File: src/rtl/cache_fill_seq_if.sv
// rtl/cache_fill_seq_if.sv - handshake and cache-RAM bus bundle for cache_fill_seq
//
// Groups every cache_fill_seq port except clk and reset_l.
//   fill_*    : fill request/ack from the miss handler (way, address bits 27:35)
//   mem_*     : memory word stream into the sequencer (valid/rdy, data, parity)
//   cpu_rd_*  : CPU cache read request/grant
//   cache_*, csh_* : cache RAM address, way select, write strobe, read enable, write data
//   busy_h, fill_done_h, par_err_h : status
// modport slave is the sequencer; modport master is whoever drives the requests.
interface cache_fill_seq_if;
  logic        fill_req_h;
  logic [1:0]  fill_way_h;
  logic [8:0]  fill_adr_h;
  logic        fill_ack_h;
  logic        mem_valid_h;
  logic [35:0] mem_data_h;
  logic        mem_par_h;
  logic        mem_rdy_h;
  logic        cpu_rd_req_h;
  logic [1:0]  cpu_rd_way_h;
  logic [8:0]  cpu_rd_adr_h;
  logic        cpu_rd_gnt_h;
  logic [8:0]  cache_adr_h;
  logic [3:0]  csh_sel_l;
  logic        cache_wr_l;
  logic        csh_en_csh_data_l;
  logic [35:0] mem_to_cache_h;
  logic        csh_par_bit_in_h;
  logic        busy_h;
  logic        fill_done_h;
  logic        par_err_h;

  modport slave (
    input  fill_req_h, fill_way_h, fill_adr_h,
    input  mem_valid_h, mem_data_h, mem_par_h,
    input  cpu_rd_req_h, cpu_rd_way_h, cpu_rd_adr_h,
    output fill_ack_h, mem_rdy_h, cpu_rd_gnt_h,
    output cache_adr_h, csh_sel_l, cache_wr_l, csh_en_csh_data_l,
    output mem_to_cache_h, csh_par_bit_in_h,
    output busy_h, fill_done_h, par_err_h
  );

  modport master (
    output fill_req_h, fill_way_h, fill_adr_h,
    output mem_valid_h, mem_data_h, mem_par_h,
    output cpu_rd_req_h, cpu_rd_way_h, cpu_rd_adr_h,
    input  fill_ack_h, mem_rdy_h, cpu_rd_gnt_h,
    input  cache_adr_h, csh_sel_l, cache_wr_l, csh_en_csh_data_l,
    input  mem_to_cache_h, csh_par_bit_in_h,
    input  busy_h, fill_done_h, par_err_h
  );
endinterface

File: src/rtl/cache_fill_seq.sv
// rtl/cache_fill_seq.sv - four-word critical-word-first cache fill sequencer
//
// Ports:
//   clk      : single clock, rising edge
//   reset_l  : asynchronous active-low reset
//   bus      : cache_fill_seq_if.slave (fill request, memory stream, CPU read,
//              cache RAM controls, status)
// Every output is a register; the value seen in a state is loaded on the edge
// that enters that state.
module cache_fill_seq #(
  parameter int NWORDS = 4
) (
  input  logic              clk,
  input  logic              reset_l,
  cache_fill_seq_if.slave   bus
);

  typedef enum logic [2:0] {IDLE, RD, FWAIT, FWRITE, FDONE} state_t;

  state_t      state_q;
  logic [1:0]  way_q;
  logic [6:0]  line_q;      // latched address bits 27:33
  logic [1:0]  cnt_q;       // word within the line, wraps mod 4
  logic [1:0]  wcnt_q;      // number of words already written
  logic        fill_ack_q;
  logic        mem_rdy_q;
  logic        rd_gnt_q;
  logic [8:0]  cache_adr_q;
  logic [3:0]  sel_q;
  logic        cache_wr_q;
  logic        csh_en_q;
  logic [35:0] data_q;
  logic        par_q;
  logic        busy_q;
  logic        fill_done_q;
  logic        par_err_q;

  function automatic logic [3:0] sel_low(input logic [1:0] way);
    sel_low = ~(4'b0001 << way);
  endfunction

  always_ff @(posedge clk or negedge reset_l) begin
    if (!reset_l) begin
      state_q     <= IDLE;
      way_q       <= '0;
      line_q      <= '0;
      cnt_q       <= '0;
      wcnt_q      <= '0;
      fill_ack_q  <= 1'b0;
      mem_rdy_q   <= 1'b0;
      rd_gnt_q    <= 1'b0;
      cache_adr_q <= '0;
      sel_q       <= 4'b1111;
      cache_wr_q  <= 1'b1;
      csh_en_q    <= 1'b1;
      data_q      <= '0;
      par_q       <= 1'b0;
      busy_q      <= 1'b0;
      fill_done_q <= 1'b0;
      par_err_q   <= 1'b0;
    end else begin
      // single-cycle pulses fall unless re-asserted below
      fill_ack_q  <= 1'b0;
      rd_gnt_q    <= 1'b0;
      fill_done_q <= 1'b0;
      case (state_q)
        IDLE: begin
          // a fill outranks a read; a held read is picked up once the fill ends
          if (bus.fill_req_h) begin
            state_q    <= FWAIT;
            busy_q     <= 1'b1;
            fill_ack_q <= 1'b1;
            way_q      <= bus.fill_way_h;
            line_q     <= bus.fill_adr_h[8:2];
            cnt_q      <= bus.fill_adr_h[1:0];
            wcnt_q     <= '0;
            mem_rdy_q  <= 1'b1;
            par_err_q  <= 1'b0;
          end else if (bus.cpu_rd_req_h) begin
            state_q     <= RD;
            busy_q      <= 1'b1;
            rd_gnt_q    <= 1'b1;
            csh_en_q    <= 1'b0;
            sel_q       <= sel_low(bus.cpu_rd_way_h);
            cache_adr_q <= bus.cpu_rd_adr_h;
          end
        end
        RD: begin
          state_q  <= IDLE;
          busy_q   <= 1'b0;
          csh_en_q <= 1'b1;
          sel_q    <= 4'b1111;
        end
        FWAIT: begin
          if (bus.mem_valid_h) begin
            state_q     <= FWRITE;
            data_q      <= bus.mem_data_h;
            par_q       <= bus.mem_par_h;
            mem_rdy_q   <= 1'b0;
            cache_wr_q  <= 1'b0;
            sel_q       <= sel_low(way_q);
            cache_adr_q <= {line_q, cnt_q};
          end
        end
        FWRITE: begin
          cache_wr_q <= 1'b1;
          sel_q      <= 4'b1111;
          cnt_q      <= cnt_q + 2'd1;
          wcnt_q     <= wcnt_q + 2'd1;
          // odd parity over data plus parity bit; error is sticky until next accept
          if (!(^{data_q, par_q})) par_err_q <= 1'b1;
          if (wcnt_q == 2'(NWORDS - 1)) begin
            state_q     <= FDONE;
            fill_done_q <= 1'b1;
          end else begin
            state_q   <= FWAIT;
            mem_rdy_q <= 1'b1;
          end
        end
        FDONE: begin
          state_q <= IDLE;
          busy_q  <= 1'b0;
        end
        default: begin
          state_q <= IDLE;
          busy_q  <= 1'b0;
        end
      endcase
    end
  end

  assign bus.fill_ack_h        = fill_ack_q;
  assign bus.mem_rdy_h         = mem_rdy_q;
  assign bus.cpu_rd_gnt_h      = rd_gnt_q;
  assign bus.cache_adr_h       = cache_adr_q;
  assign bus.csh_sel_l         = sel_q;
  assign bus.cache_wr_l        = cache_wr_q;
  assign bus.csh_en_csh_data_l = csh_en_q;
  assign bus.mem_to_cache_h    = data_q;
  assign bus.csh_par_bit_in_h  = par_q;
  assign bus.busy_h            = busy_q;
  assign bus.fill_done_h       = fill_done_q;
  assign bus.par_err_h         = par_err_q;

endmodule

File: src/flat_wrapper.sv
// flat-port wrapper written by rule: the top's interface ports become plain ports
module cache_fill_seq_flat 
#(
  parameter int NWORDS = 4
)
  (clk, reset_l, bus_fill_req_h, bus_fill_way_h, bus_fill_adr_h, bus_mem_valid_h, bus_mem_data_h, bus_mem_par_h, bus_cpu_rd_req_h, bus_cpu_rd_way_h, bus_cpu_rd_adr_h, bus_fill_ack_h, bus_mem_rdy_h, bus_cpu_rd_gnt_h, bus_cache_adr_h, bus_csh_sel_l, bus_cache_wr_l, bus_csh_en_csh_data_l, bus_mem_to_cache_h, bus_csh_par_bit_in_h, bus_busy_h, bus_fill_done_h, bus_par_err_h);
  cache_fill_seq_if bus_i ();
  input  logic clk;
  input  logic reset_l;
  input wire logic [$bits(bus_i.fill_req_h)-1:0] bus_fill_req_h;
  input wire logic [$bits(bus_i.fill_way_h)-1:0] bus_fill_way_h;
  input wire logic [$bits(bus_i.fill_adr_h)-1:0] bus_fill_adr_h;
  input wire logic [$bits(bus_i.mem_valid_h)-1:0] bus_mem_valid_h;
  input wire logic [$bits(bus_i.mem_data_h)-1:0] bus_mem_data_h;
  input wire logic [$bits(bus_i.mem_par_h)-1:0] bus_mem_par_h;
  input wire logic [$bits(bus_i.cpu_rd_req_h)-1:0] bus_cpu_rd_req_h;
  input wire logic [$bits(bus_i.cpu_rd_way_h)-1:0] bus_cpu_rd_way_h;
  input wire logic [$bits(bus_i.cpu_rd_adr_h)-1:0] bus_cpu_rd_adr_h;
  output wire logic [$bits(bus_i.fill_ack_h)-1:0] bus_fill_ack_h;
  output wire logic [$bits(bus_i.mem_rdy_h)-1:0] bus_mem_rdy_h;
  output wire logic [$bits(bus_i.cpu_rd_gnt_h)-1:0] bus_cpu_rd_gnt_h;
  output wire logic [$bits(bus_i.cache_adr_h)-1:0] bus_cache_adr_h;
  output wire logic [$bits(bus_i.csh_sel_l)-1:0] bus_csh_sel_l;
  output wire logic [$bits(bus_i.cache_wr_l)-1:0] bus_cache_wr_l;
  output wire logic [$bits(bus_i.csh_en_csh_data_l)-1:0] bus_csh_en_csh_data_l;
  output wire logic [$bits(bus_i.mem_to_cache_h)-1:0] bus_mem_to_cache_h;
  output wire logic [$bits(bus_i.csh_par_bit_in_h)-1:0] bus_csh_par_bit_in_h;
  output wire logic [$bits(bus_i.busy_h)-1:0] bus_busy_h;
  output wire logic [$bits(bus_i.fill_done_h)-1:0] bus_fill_done_h;
  output wire logic [$bits(bus_i.par_err_h)-1:0] bus_par_err_h;
  assign bus_i.fill_req_h = bus_fill_req_h;
  assign bus_i.fill_way_h = bus_fill_way_h;
  assign bus_i.fill_adr_h = bus_fill_adr_h;
  assign bus_i.mem_valid_h = bus_mem_valid_h;
  assign bus_i.mem_data_h = bus_mem_data_h;
  assign bus_i.mem_par_h = bus_mem_par_h;
  assign bus_i.cpu_rd_req_h = bus_cpu_rd_req_h;
  assign bus_i.cpu_rd_way_h = bus_cpu_rd_way_h;
  assign bus_i.cpu_rd_adr_h = bus_cpu_rd_adr_h;
  assign bus_fill_ack_h = bus_i.fill_ack_h;
  assign bus_mem_rdy_h = bus_i.mem_rdy_h;
  assign bus_cpu_rd_gnt_h = bus_i.cpu_rd_gnt_h;
  assign bus_cache_adr_h = bus_i.cache_adr_h;
  assign bus_csh_sel_l = bus_i.csh_sel_l;
  assign bus_cache_wr_l = bus_i.cache_wr_l;
  assign bus_csh_en_csh_data_l = bus_i.csh_en_csh_data_l;
  assign bus_mem_to_cache_h = bus_i.mem_to_cache_h;
  assign bus_csh_par_bit_in_h = bus_i.csh_par_bit_in_h;
  assign bus_busy_h = bus_i.busy_h;
  assign bus_fill_done_h = bus_i.fill_done_h;
  assign bus_par_err_h = bus_i.par_err_h;
  cache_fill_seq #(.NWORDS(NWORDS)) u_core (.clk(clk), .reset_l(reset_l), .bus(bus_i));
endmodule
File: config.mk
export PLATFORM = asap7
export DESIGN_NAME = cache_fill_seq_flat
export DESIGN_NICKNAME = d
export VERILOG_FILES = /design/src/rtl/cache_fill_seq_if.sv /design/src/rtl/cache_fill_seq.sv /design/src/flat_wrapper.sv
export SDC_FILE = /design/constraint.sdc
export NUM_CORES = 1
export LEC_CHECK = 0
export BUFFER_PORTS_ARGS = -buffer_cell BUFx2_ASAP7_75t_R
export CELL_PAD_IN_SITES_DETAIL_PLACEMENT = 1
export CELL_PAD_IN_SITES_GLOBAL_PLACEMENT = 1
export CORE_ASPECT_RATIO = 1.25
export CORE_MARGIN = 2.5
export CORE_UTILIZATION = 38
export CORNER = WC
export DETAILED_ROUTE_END_ITERATION = 8
export MAX_ROUTING_LAYER = M5
export PLACE_DENSITY_LB_ADDON = 0.1
export SLEW_MARGIN = 15
export SYNTH_ARGS = -nofsm -noshare
export SYNTH_HDL_FRONTEND = slang
export SYNTH_SLANG_ARGS = --single-unit
File: constraint.sdc
# times in ps, capacitances in fF
create_clock -name clk -period 400 [get_ports clk]
set_input_delay 60 -clock clk [delete_from_list [all_inputs] [get_ports clk]]
set_output_delay 60 -clock clk [all_outputs]
set_load 5 [all_outputs]
# --- Word level (Yosys, flattened, before mapping) ---
# Index checks and enable logic that the tools add are counted.
word_totals:
  reg_bits: 74
  latch_bits: 0
  romBits: 0
  mem_bits_rw: 0
  elab_cells: 94
  in_bits: 64
  mem_count: 0
classes:
  n_eq_ne: 11
  n_mux: 38
  div_mod_pow: 0
  add_sub_neg: 2
  reduce_logical: 21
  n_mul: 0
  n_shift: 2
  n_bitwise: 3
  magnitude_cmp: 0
op_table:
  columns: ["cell", "count"]
  rows:
  - ["37-bit parity", 1]
  - ["9-bit two-way mux", 3]
  - ["9-bit case mux with 2 select lines", 1]
  - ["1-bit two-way mux", 16]
  - ["3-bit two-way mux", 4]
  - ["4-bit two-way mux", 3]
  - ["2-bit != test, second input constant", 6]
  - ["4-bit case mux with 3 select lines", 1]
  - ["2-bit AND reduction", 6]
  - ["4-bit AND reduction", 3]
  - ["3-bit case mux with 3 select lines", 1]
  - ["4-bit inverter", 2]
  - ["1-bit case mux with 2 select lines", 4]
  - ["2-bit case mux with 2 select lines", 2]
  - ["2-bit nonzero test", 4]
  - ["1-bit by 2-bit left shift with 4-bit output, first input constant", 2]
  - ["3-bit by 2-bit == test with 1-bit output, second input constant", 2]
  - ["3-bit AND reduction", 2]
  - ["3-bit nonzero test", 2]
  - ["2-bit by 1-bit adder with 2-bit output, second input constant", 2]
  - ["2-bit two-way mux", 2]
  - ["2-bit OR reduction", 2]
  - ["3-bit by 1-bit == test with 1-bit output, second input constant", 1]
  - ["3-bit zero test", 1]
  - ["other kinds (4)", 4]

# --- Longest topological paths before layout ---
# Gate-level depths: netlist (run 1).
logic_depth:
  depth_word: 5
  mapped_depth: 8
  ltp_nobuf: 7

# --- Least setup slack after synthesis (run 1) ---
# OpenSTA, ideal clock, no wires.
synth_path:
  kind: "register to register"
  from: "register u_core.state_q[1]"
  to: "register u_core.data_q[35] (netlist: u_core.bus.mem_to_cache_h[35])"
  slack_ps: 0.1
  path_buffers: 2
  t_arrival_ps: 364.8
  t_required_ps: 364.9
  stages_incl_launch_ff: 7
  setup_ps: 35.1
  cell_sequence: "DFFASRHQNx1 -> INVx3 -> AND3x1 -> BUFx3 -> BUFx2 -> AND3x1 -> AO21x1"
synth_between:
  elab_chain_len: 2
synth_rtl:
  columns: ["item", "line", "rtl"]
  rows:
  - ["from (decl)", "cache_fill_seq.sv:20", "state_t state_q;"]
  - ["from (signal assigned)", "cache_fill_seq.sv:44", "state_q <= IDLE;"]
  - ["from (signal assigned)", "cache_fill_seq.sv:70", "state_q <= FWAIT;"]
  - ["from (signal assigned)", "cache_fill_seq.sv:80", "state_q <= RD;"]
  - ["3-bit by 2-bit == test with 1-bit output", "cache_fill_seq.sv:66", "case (state_q)"]
  - ["2-bit AND reduction (no line)", null, null]
  - ["to (signal assigned)", "cache_fill_seq.sv:97", "data_q <= bus.mem_data_h;"]
  - ["to (decl)", "cache_fill_seq.sv:32", "logic [35:0] data_q;"]
# Every way passes these cells.
# A chain may end at the register's enable or synchronous reset.

# --- Worst setup path in the final report (run 1) ---
layout_path:
  from: "register u_core.data_q[26] (netlist: u_core.bus.mem_to_cache_h[26])"
  to: "register u_core.par_err_q (netlist: u_core.bus.par_err_h)"
layout_between:
  elab_chain_len: 3
layout_rtl:
  columns: ["item", "line", "rtl"]
  rows:
  - ["37-bit parity", "cache_fill_seq.sv:111", "if (!(^{data_q, par_q})) par_err_q <= 1'b1;"]
  - ["2-bit != test (no line)", null, null]
  - ["3-bit AND reduction (no line)", null, null]
  - ["to (signal assigned)", "cache_fill_seq.sv:60", "par_err_q <= 1'b0;"]
  - ["to (signal assigned)", "cache_fill_seq.sv:78", "par_err_q <= 1'b0;"]
  - ["to (signal assigned)", "cache_fill_seq.sv:111", null]
  - ["to (decl)", "cache_fill_seq.sv:36", "logic par_err_q;"]
# Every way passes these cells.

==> impl_metrics.csv, run 1 <==
group,metric,value,unit
run_status,status,"completed",
yosys,yosys-top-cells-count,"DFFASRHQNx1, INVx1, AO21x1",
floorplanning,fp.coreArea,139,um2
global_route,grt_pass1_wl,2200,um
run,cap_violations,0,
pwr,clkPwrFrac,8.0,%
floorplanning,rows,48,
sta,fin_crit_sh,99.6,%
route,dr.pass1.iters,3,
layout,diodes,0,
pwr,peakVddDrop,0.00934,V
critical_path,critPathRequiredTime,457,ps
layout,stdcell_area,72.3,um2
critical_path,arrival,456,ps
sta,maxSlewViolCount,0,
pwr,leakagePower,0.644,uW
pwr,switching_power,537,uW
pwr,p_per_area,17700,nW/um2
pwr,swShare,42.1,%
sta,tightest_slew,135,ps
sta,setup_tns,0,ps
layout,post-route-util,52.2,%
clocking,clkLatencyLatePin,90,ps
pwr,finalPower,1280,uW
placement,port_buffers,121,
yosys,seq_area_frac_synth,51.2,%
global_route,track_usage,7.83,%
layout,area_growth,32.0,%
yosys,synth_cell_type_count,28,
yosys,ys.flop_type,"DFFASRHQNx1",
critical_path,worst_setup_path_start_kind,"register",
route,post_drt_wl_per_cell,2.14,um
yosys,synth_area_leader_cell,"DFFASRHQNx1",
route,wirelength,1470,um
route,num_vias,4105,
yosys,syn_area,54.8,um2
yosys,netlist_top_cells_area,"DFFASRHQNx1, AO21x1, AND3x1, INVx1, XNOR2x2",
floorplanning,fp.dieH,18.4,um
layout,nets,654,
critical_path,end_kind,"register",
clocking,cts_buffers,9,
yosys,ys_ff_latch,74,
clocking,cts_tree,"built",
placement,dp_worst_setup_slack,2.41,ps
clocking,ctsRootBufferMaster,"BUFx4",
yosys,synth_most_common_cell,"DFFASRHQNx1",
yosys,yosys.area.top_type_share,51.2,%
sta,period_needed,398,ps
sta,timing.slew.headroom,57.8,%
floorplanning,start_util,39.6,%
pwr,combPwrFrac,65.1,%
clocking,cts_buffer_depth,2,
pwr,p_int,739,uW
placement,gp_congestion,0.576,
route,via_per_inst,5.97,
critical_path,path_max_fanout,2,
layout,fill_cells,1009,
sta,setup_ws,1.71,ps
floorplanning,ios,122,
placement,hpwl,1180,um
floorplanning,dieArea,290,um2
placement,placed_cell_area,69.7,um2
route,drc_errors,0,
route,final_antenna_net_count,0,
yosys,synth-warning-count,1,
sta,fmaxAchievable,2.51,GHz
clocking,htreeDepth,3,
global_route,grt_max_degree,43,
clocking,clock-sinks,74,
min_path,hold_class,"in -> reg",
yosys,syn_inst,372,
critical_path,critPathKind,"reg -> reg",
sta,final-setup-viol-count,0,
pwr,power_frac_seq,26.9,%
global_route,grt_pass1_vias,4032,
yosys,syn-mean-instance-area,0.147,um2
sta,hold_violations,0,
layout,drive_above_1_share,35.8,%
clocking,clkTransAtPathRegs,33,ps
sta,skew,5.74,ps
yosys,synth-async-reset-ratio,100,%
floorplanning,die_x,15.7,um
sta,rsz0062_at_grt,"true",
global_route,grt-ovfl-total,0,
route,drt_iter0_drc,89,
-- registers in the layout, summed over array words and instances, names as in the netlist, 2 cells and up --
name and cells:
u_core.state_q 3, u_core.bus.csh_sel_l 4, u_core.bus.cache_adr_h 9, u_core.way_q 2
u_core.line_q 7, u_core.wcnt_q 2, u_core.cnt_q 2, u_core.bus.mem_to_cache_h 36
-- repair_timing --
action,in CTS,in global routing
setup buffers,1,2
pin swaps,1,3
gates resized for setup,0,0
setup endpoints to repair,1,1
hold buffers,12,1
hold endpoints to repair,22,1
-- layer usage --
layer / vias up / wire length, um / GRT usage, % / part of all wire (%)
M2: 2274 / 495 / 11.1 / 34
M3: 222 / 741 / 12.7 / 50
M5: 0 / 99 / 2.78 / 6.7
M1: 1526 / - / - / -
M6: 0 / 0 / - / 0
M4: 83 / 135 / 2.79 / 9.2
M7: - / 0 / - / 0
-- worst max-delay path, stage by stage (launching register included) --
cell         delay, ps
DFFASRHQNx1        100
XNOR2x1             43
XNOR2x2             61
XNOR2x1             35
XNOR2x1             36
XNOR2x1             36
XNOR2x1             34
OAI22x1             21
-- path summary, 6_finish.rpt --
path / from / end / slack (ps) / cells after the start
min in group asynchronous: reset_l / u_core.bus.mem_to_cache_h[34] / 26 / 3
max: u_core.bus.mem_to_cache_h[26] / u_core.bus.par_err_h / 2 / 7
max in group asynchronous: reset_l / u_core.bus.csh_sel_l[1] / 308 / 3
min: bus_mem_data_h[27] / u_core.bus.mem_to_cache_h[27] / 14 / 3
min reg2reg: u_core.bus.csh_en_csh_data_l / u_core.bus.csh_en_csh_data_l / 82 / 1
max reg2reg: u_core.bus.mem_to_cache_h[26] / u_core.bus.par_err_h / 2 / 7
-- power by group through the flow --
stage,clock [uW],sequential [uW],combinational (uW)
final,102,344,831
after CTS,103,345,841
after global placement,0,347,827
after detailed placement,0,349,835
after global routing,109,350,870
after floorplan,0,345,682
-- cell type report --
| cell class | count | area (um2) | share of cell area (%) |
|---|---|---|---|
| clock buffers | 13 | 1.41 | 1.96 |
| flip-flops and latches | 74 | 28.1 | 38.8 |
| multi-input cells | 206 | 21.9 | 30.2 |
| inverters | 71 | 3.22 | 4.46 |
| well taps | 96 | 2.80 | 3.87 |
| repair buffers | 154 | 11.7 | 16.2 |
| tie cells | 74 | 3.24 | 4.48 |
-- metrics by stage --
stage | hold slack (ps) | std cells
after global routing | 7.53 | 688
final | 13.7 | 688
after CTS | 1.26 | 685
after global placement | 71.4 | 659
after detailed placement | 71.2 | 659
after floorplan | 17.2 | 445
-- logic make-up (layout without fill, tap and decap cells) --
logic type	Yosys count	in the layout	share of synthesized area, %
AO/OA/AOI/OAI	93	93	16.6
buffers and inverters	91	238	8.83
AND/OR/NAND/NOR	77	77	12.3
flip-flops	74	74	51.2
XOR/XNOR	36	36	11.0
other	1	74	0.0798
-- placed cells by master (no fill, tap or decap), drive strengths merged --
cell	n
XNOR2	32
NAND2	9
AOI21	9
INV	71
OA211	9
AO21	58
OA21	7
TIEHI	74
OR2	2
NOR2	14
OAI22	1
OR5	1
AND3	43
AO32	6
OAI21	3
DFFASRHQN	74
XOR2	4
BUF	167
OR3	5
AND2	3
Power figures use the tool's default switching activity.
==> run 2, diff against run 1 <==
--- a/config.mk
+++ b/config.mk
@@ -15,6 +15,7 @@
 export DETAILED_ROUTE_END_ITERATION = 8
 export MAX_ROUTING_LAYER = M5
 export PLACE_DENSITY_LB_ADDON = 0.1
+export RECOVER_POWER = 50
 export SLEW_MARGIN = 15
 export SYNTH_ARGS = -nofsm -noshare
 export SYNTH_HDL_FRONTEND = slang
==> impl_metrics.csv, run 2 (same netlist as run 1, synthesis figures left out) <==
group,metric,value,unit
run,cap_violations,0,
pwr,peakVddDrop,0.00934,V
global_route,track_usage,7.83,%
sta,tightest_slew,277,ps
layout,nets,654,
floorplanning,fp.coreArea,139,um2
critical_path,r2r-start,"u_core.bus.mem_to_cache_h[26]",
sta,hold_violations,0,
route,via_per_inst,5.97,
global_route,grt-ovfl-total,0,
route,top_layer,"M5",
clocking,htreeDepth,3,
sta,maxSlewViolCount,0,
placement,port_buffers,121,
global_route,grt_pass1_vias,4032,
route,drt_iter0_drc,89,
route,wirelength,1470,um
critical_path,worst_setup_path_start_kind,"register",
floorplanning,rows,48,
route,dr.pass1.iters,3,
sta,period_needed,398,ps
critical_path,cp_common_cell,"XNOR2x1",
route,wl_m2,495,um
pwr,finalPower,1280,uW
pwr,p_per_area,17700,nW/um2
pwr,leakagePower,0.642,uW
critical_path,r2r_cells,7,
clocking,clkLatencyLatePin,90,ps
critical_path,worst_path_max_delay_cell,"DFFASRHQNx1",
clocking,cts_buffers,9,
clocking,clock-sinks,74,
route,final_antenna_net_count,0,
sta,skew,5.74,ps
clocking,cts_buffer_depth,2,
min_path,holdPathStages,3,
placement,hpwl,1180,um
critical_path,worst-r2r-setup-slack,2,ps
critical_path,arrival,456,ps
critical_path,cpPeakStageDelay,100,ps
floorplanning,start_util,39.6,%
route,post_drt_wl_per_cell,2.14,um
critical_path,path_max_fanout,2,
layout,diodes,0,
clocking,ctsRootBufferMaster,"BUFx4",
layout,final_cell_mix,"BUFx2, DFFASRHQNx1, TIEHIx1",
critical_path,critPathRequiredTime,457,ps
critical_path,critPathKind,"reg -> reg",
sta,fin_crit_sh,99.6,%
sta,fmaxAchievable,2.51,GHz
sta,timing.slew.headroom,13.4,%
clocking,clkTransAtPathRegs,33,ps
clocking,cts_tree,"built",
sta,rsz0062_at_grt,"true",
layout,area_growth,31.8,%
layout,post-route-util,52.1,%
critical_path,timing.rr.end,"u_core.bus.par_err_h",
route,m3_length,741,um
floorplanning,fp.dieH,18.4,um
global_route,grt_pass1_wl,2200,um
layout,largest_reg_flops,36,
critical_path,end_kind,"register",
placement,placed_cell_area,69.7,um2
layout,drive_above_1_share,35.6,%
floorplanning,ios,122,
route,num_vias,4105,
critical_path,worstPathCellList,"XNOR2x1 > XNOR2x2 > XNOR2x1 > XNOR2x1 > XNOR2x1 > XNOR2x1 > OAI22x1",
min_path,hold_class,"in -> reg",
min_path,whs_endpoint,"u_core.bus.mem_to_cache_h[27]",
floorplanning,die_x,15.7,um
layout,stdcell_area,72.2,um2
placement,gp_congestion,0.576,
run_status,status,"completed",
floorplanning,dieArea,290,um2
global_route,grt_max_degree,43,
min_path,min-delay-start,"bus_mem_data_h[27]",
layout,mostFrequentLayoutCell,"BUFx2",
route,drc_errors,0,
route,wl_m4,135,um
sta,final-setup-viol-count,0,
[run 2: critical path: cells and delay by family (launching register included)]
kind            cells  cell delay [ps]
compound gates      1               21
flops               1              100
xor+xnor            6              246
[run 2: repair_timing]
item / CTS / global route
hold endpoints to repair: 22 / 1
setup endpoints to repair: 1 / 1
hold buffers: 12 / 1
gates resized for setup: 0 / 0
pin swaps: 1 / 3
setup buffers: 1 / 2
[run 2: worst max-delay path by stage]
| stage | start | endpoint | depth (start not counted) |
|---|---|---|---|
| floorplan | u_core.state_q[1] | u_core.bus.mem_to_cache_h[35] | 6 |
| global placement | u_core.bus.mem_to_cache_h[34] | u_core.bus.par_err_h | 7 |
| detailed placement | u_core.bus.mem_to_cache_h[1] | u_core.bus.par_err_h | 7 |
| CTS | u_core.bus.mem_to_cache_h[21] | u_core.bus.par_err_h | 7 |
| global route | u_core.bus.mem_to_cache_h[34] | u_core.bus.par_err_h | 7 |
| finish | u_core.bus.mem_to_cache_h[26] | u_core.bus.par_err_h | 7 |
[run 2: cell type report]
type                       count  area (um2)
sequential                    74        28.1
multi-input combinational    206        21.9
tap                           96        2.80
clock buffer                  13        1.41
tie                           74        3.24
inverter                      71        3.21
fill                        1012        66.3
timing repair buffer         154        11.7
[run 2: power breakdown]
group | leakage [uW] | switching [uW] | internal, uW
logic | 0.443 | 428 | 402
registers | 0.175 | 55.4 | 289
clock network | 0.0233 | 53.5 | 48.6
[run 2: metrics by stage]
step	setup TNS, ps	setup slack, ps	cells	hold WS (ps)
6_report	0	1.71	688	13.7
3_3_place_gp	0	7.48	659	71.4
4_1_cts	0	0.0442	685	1.26
5_1_grt	-12.2	-7.10	688	7.53
2_1_floorplan	0	0.0917	445	17.2
3_5_place_dp	0	2.41	659	71.2
[run 2: per-layer routing]
layer / GRT usage (%) / vias to the layer above
M7: - / -
M6: - / 0
M5: 2.78 / 0
M4: 2.79 / 83
M3: 12.7 / 222
M2: 11.1 / 2274
M1: - / 1526
==> run 3, diff against run 2 <==
--- a/config.mk
+++ b/config.mk
@@ -13,9 +13,11 @@
 export CORE_UTILIZATION = 38
 export CORNER = WC
 export DETAILED_ROUTE_END_ITERATION = 8
+export GPL_ROUTABILITY_DRIVEN = 1
 export MAX_ROUTING_LAYER = M5
 export PLACE_DENSITY_LB_ADDON = 0.1
 export RECOVER_POWER = 50
+export REMOVE_ABC_BUFFERS = 1
 export SLEW_MARGIN = 15
 export SYNTH_ARGS = -nofsm -noshare
 export SYNTH_HDL_FRONTEND = slang
==> impl_metrics.csv, run 3 (same netlist as run 1, synthesis figures left out) <==
group,metric,value,unit
clocking,clkLatencyLatePin,91,ps
critical_path,end_kind,"register",
placement,port_buffers,121,
route,post_drt_wl_per_cell,2.03,um
critical_path,critPathKind,"reg -> reg",
placement,gp_congestion,0.517,
floorplanning,fp.dieH,18.4,um
route,final_antenna_net_count,0,
layout,drive_above_1_share,36.1,%
layout,mostFrequentLayoutCell,"BUFx2",
floorplanning,die_x,15.7,um
run,cap_violations,0,
critical_path,arrival,456,ps
sta,hold_slack,13.6,ps
sta,fmaxAchievable,2.50,GHz
critical_path,critPathRequiredTime,457,ps
critical_path,worst-r2r-setup-slack,0.7,ps
route,drc_errors,0,
pwr,leakagePower,0.640,uW
sta,hold_violations,0,
sta,fin_crit_sh,99.8,%
sta,period_needed,399,ps
pwr,p_per_area,17500,nW/um2
sta,rsz0062_at_grt,"true",
clocking,clkTransAtPathRegs,34,ps
clocking,cts_buffer_depth,2,
route,wl_m4,186,um
floorplanning,fp.coreArea,139,um2
global_route,grt-ovfl-total,0,
floorplanning,dieArea,290,um2
layout,largest_reg_flops,36,
sta,timing.slew.headroom,29.7,%
layout,final_cell_mix,"BUFx2, DFFASRHQNx1, TIEHIx1",
global_route,grt_pass1_wl,2190,um
sta,setup_tns,0,ps
route,dr.pass1.iters,4,
critical_path,worstPathCellList,"XNOR2x1 > XNOR2x2 > XNOR2x1 > XNOR2x1 > XNOR2x1 > XNOR2x1 > OAI22x1",
global_route,grt_pass1_vias,4095,
clocking,ctsRootBufferMaster,"BUFx4",
critical_path,cp_common_cell,"XNOR2x1",
critical_path,cpPeakStageDelay,98,ps
clocking,clock-sinks,74,
route,num_vias,4006,
floorplanning,start_util,39.6,%
sta,tightest_slew,225,ps
layout,nets,657,
pwr,peakVddDrop,0.00622,V
layout,area_growth,31.9,%
clocking,cts_buffers,9,
floorplanning,rows,48,
global_route,grt_max_degree,33,
route,wirelength,1410,um
route,wl_m2,458,um
critical_path,r2r_cells,7,
clocking,htreeDepth,3,
run_status,status,"completed",
min_path,hold_class,"in -> reg",
critical_path,path_max_fanout,2,
critical_path,worst_setup_path_start_kind,"register",
clocking,cts_tree,"built",
pwr,finalPower,1270,uW
critical_path,worst_path_max_delay_cell,"DFFASRHQNx1",
floorplanning,ios,122,
placement,hpwl,1120,um
route,m3_length,675,um
route,drt_iter0_drc,117,
min_path,holdPathStages,3,
layout,diodes,0,
sta,maxSlewViolCount,0,
sta,final-setup-viol-count,0,
global_route,track_usage,7.73,%
route,via_per_inst,5.80,
sta,skew,5.95,ps
==> run 3: cell types whose count changed in the layout (fill, tap and decap cells not counted), sizes merged <==
cell  delta
BUF      +3
==> run 3: power by group <==
group          leakage (uW)  switching (uW)  internal, uW  total [uW]
Sequential            0.175            55.4           289         344
Combinational         0.442             423           398         822
Clock                0.0233            53.0          48.5         102
==> run 3: worst max-delay path, delay by kind of cell, from the launching register on <==
kind           cells  cell delay, ps
XOR/XNOR           6             246
AO/OA/AOI/OAI      1              22
flip-flops         1              98
==> run 3: what timing repair did <==
| action | 4_1_cts | 5_1_grt |
|---|---|---|
| setup buffers | 4 | 2 |
| pin swaps | 3 | 2 |
| setup endpoints to repair | 1 | 2 |
| hold endpoints to repair | 30 | 5 |
| resized for setup | 0 | 1 |
| hold buffers | 12 | 1 |
==> run 3: layout make-up <==
type	instances	area (um2)
Clock buffer	13	1.41
Fill cell	1027	66.3
Inverter	71	3.22
Multi-Input combinational cell	206	21.9
Sequential cell	74	28.1
Tap cell	96	2.80
Tie cell	74	3.24
Timing Repair Buffer	157	11.7
==> run 3: metrics by stage <==
stage / area, um2 / util [%] / std cells / worst slack (ps)
2_1_floorplan: 56.4 / - / 425 / -205
3_3_place_gp: 69.6 / 50.2 / 659 / 7.15
3_5_place_dp: 69.6 / 50.2 / 659 / -0.402
4_1_cts: 72.2 / 52.1 / 688 / -1.43
5_1_grt: 72.3 / 52.2 / 691 / -8.53
6_report: 72.3 / 52.2 / 691 / 0.664
==> run 3: path summary, 6_finish.rpt <==
kind / from / endpoint
setup / recovery: u_core.bus.mem_to_cache_h[0] / u_core.bus.par_err_h
hold / removal: bus_mem_data_h[11] / u_core.bus.mem_to_cache_h[11]
setup reg to reg: u_core.bus.mem_to_cache_h[0] / u_core.bus.par_err_h
hold reg to reg: u_core.bus.csh_en_csh_data_l / u_core.bus.csh_en_csh_data_l
max in group asynchronous: reset_l / u_core.bus.mem_to_cache_h[8]
min in group asynchronous: reset_l / u_core.bus.cache_adr_h[5]
==> run 3: per-layer routing <==
metal	vias to the layer above	global-route usage, %	share of wire [%]
M2	2201	10.6	33
M3	201	11.7	48
M5	0	2.52	6.0
M4	71	4.43	13
M1	1533	-	-
M7	-	-	0
M6	0	-	0
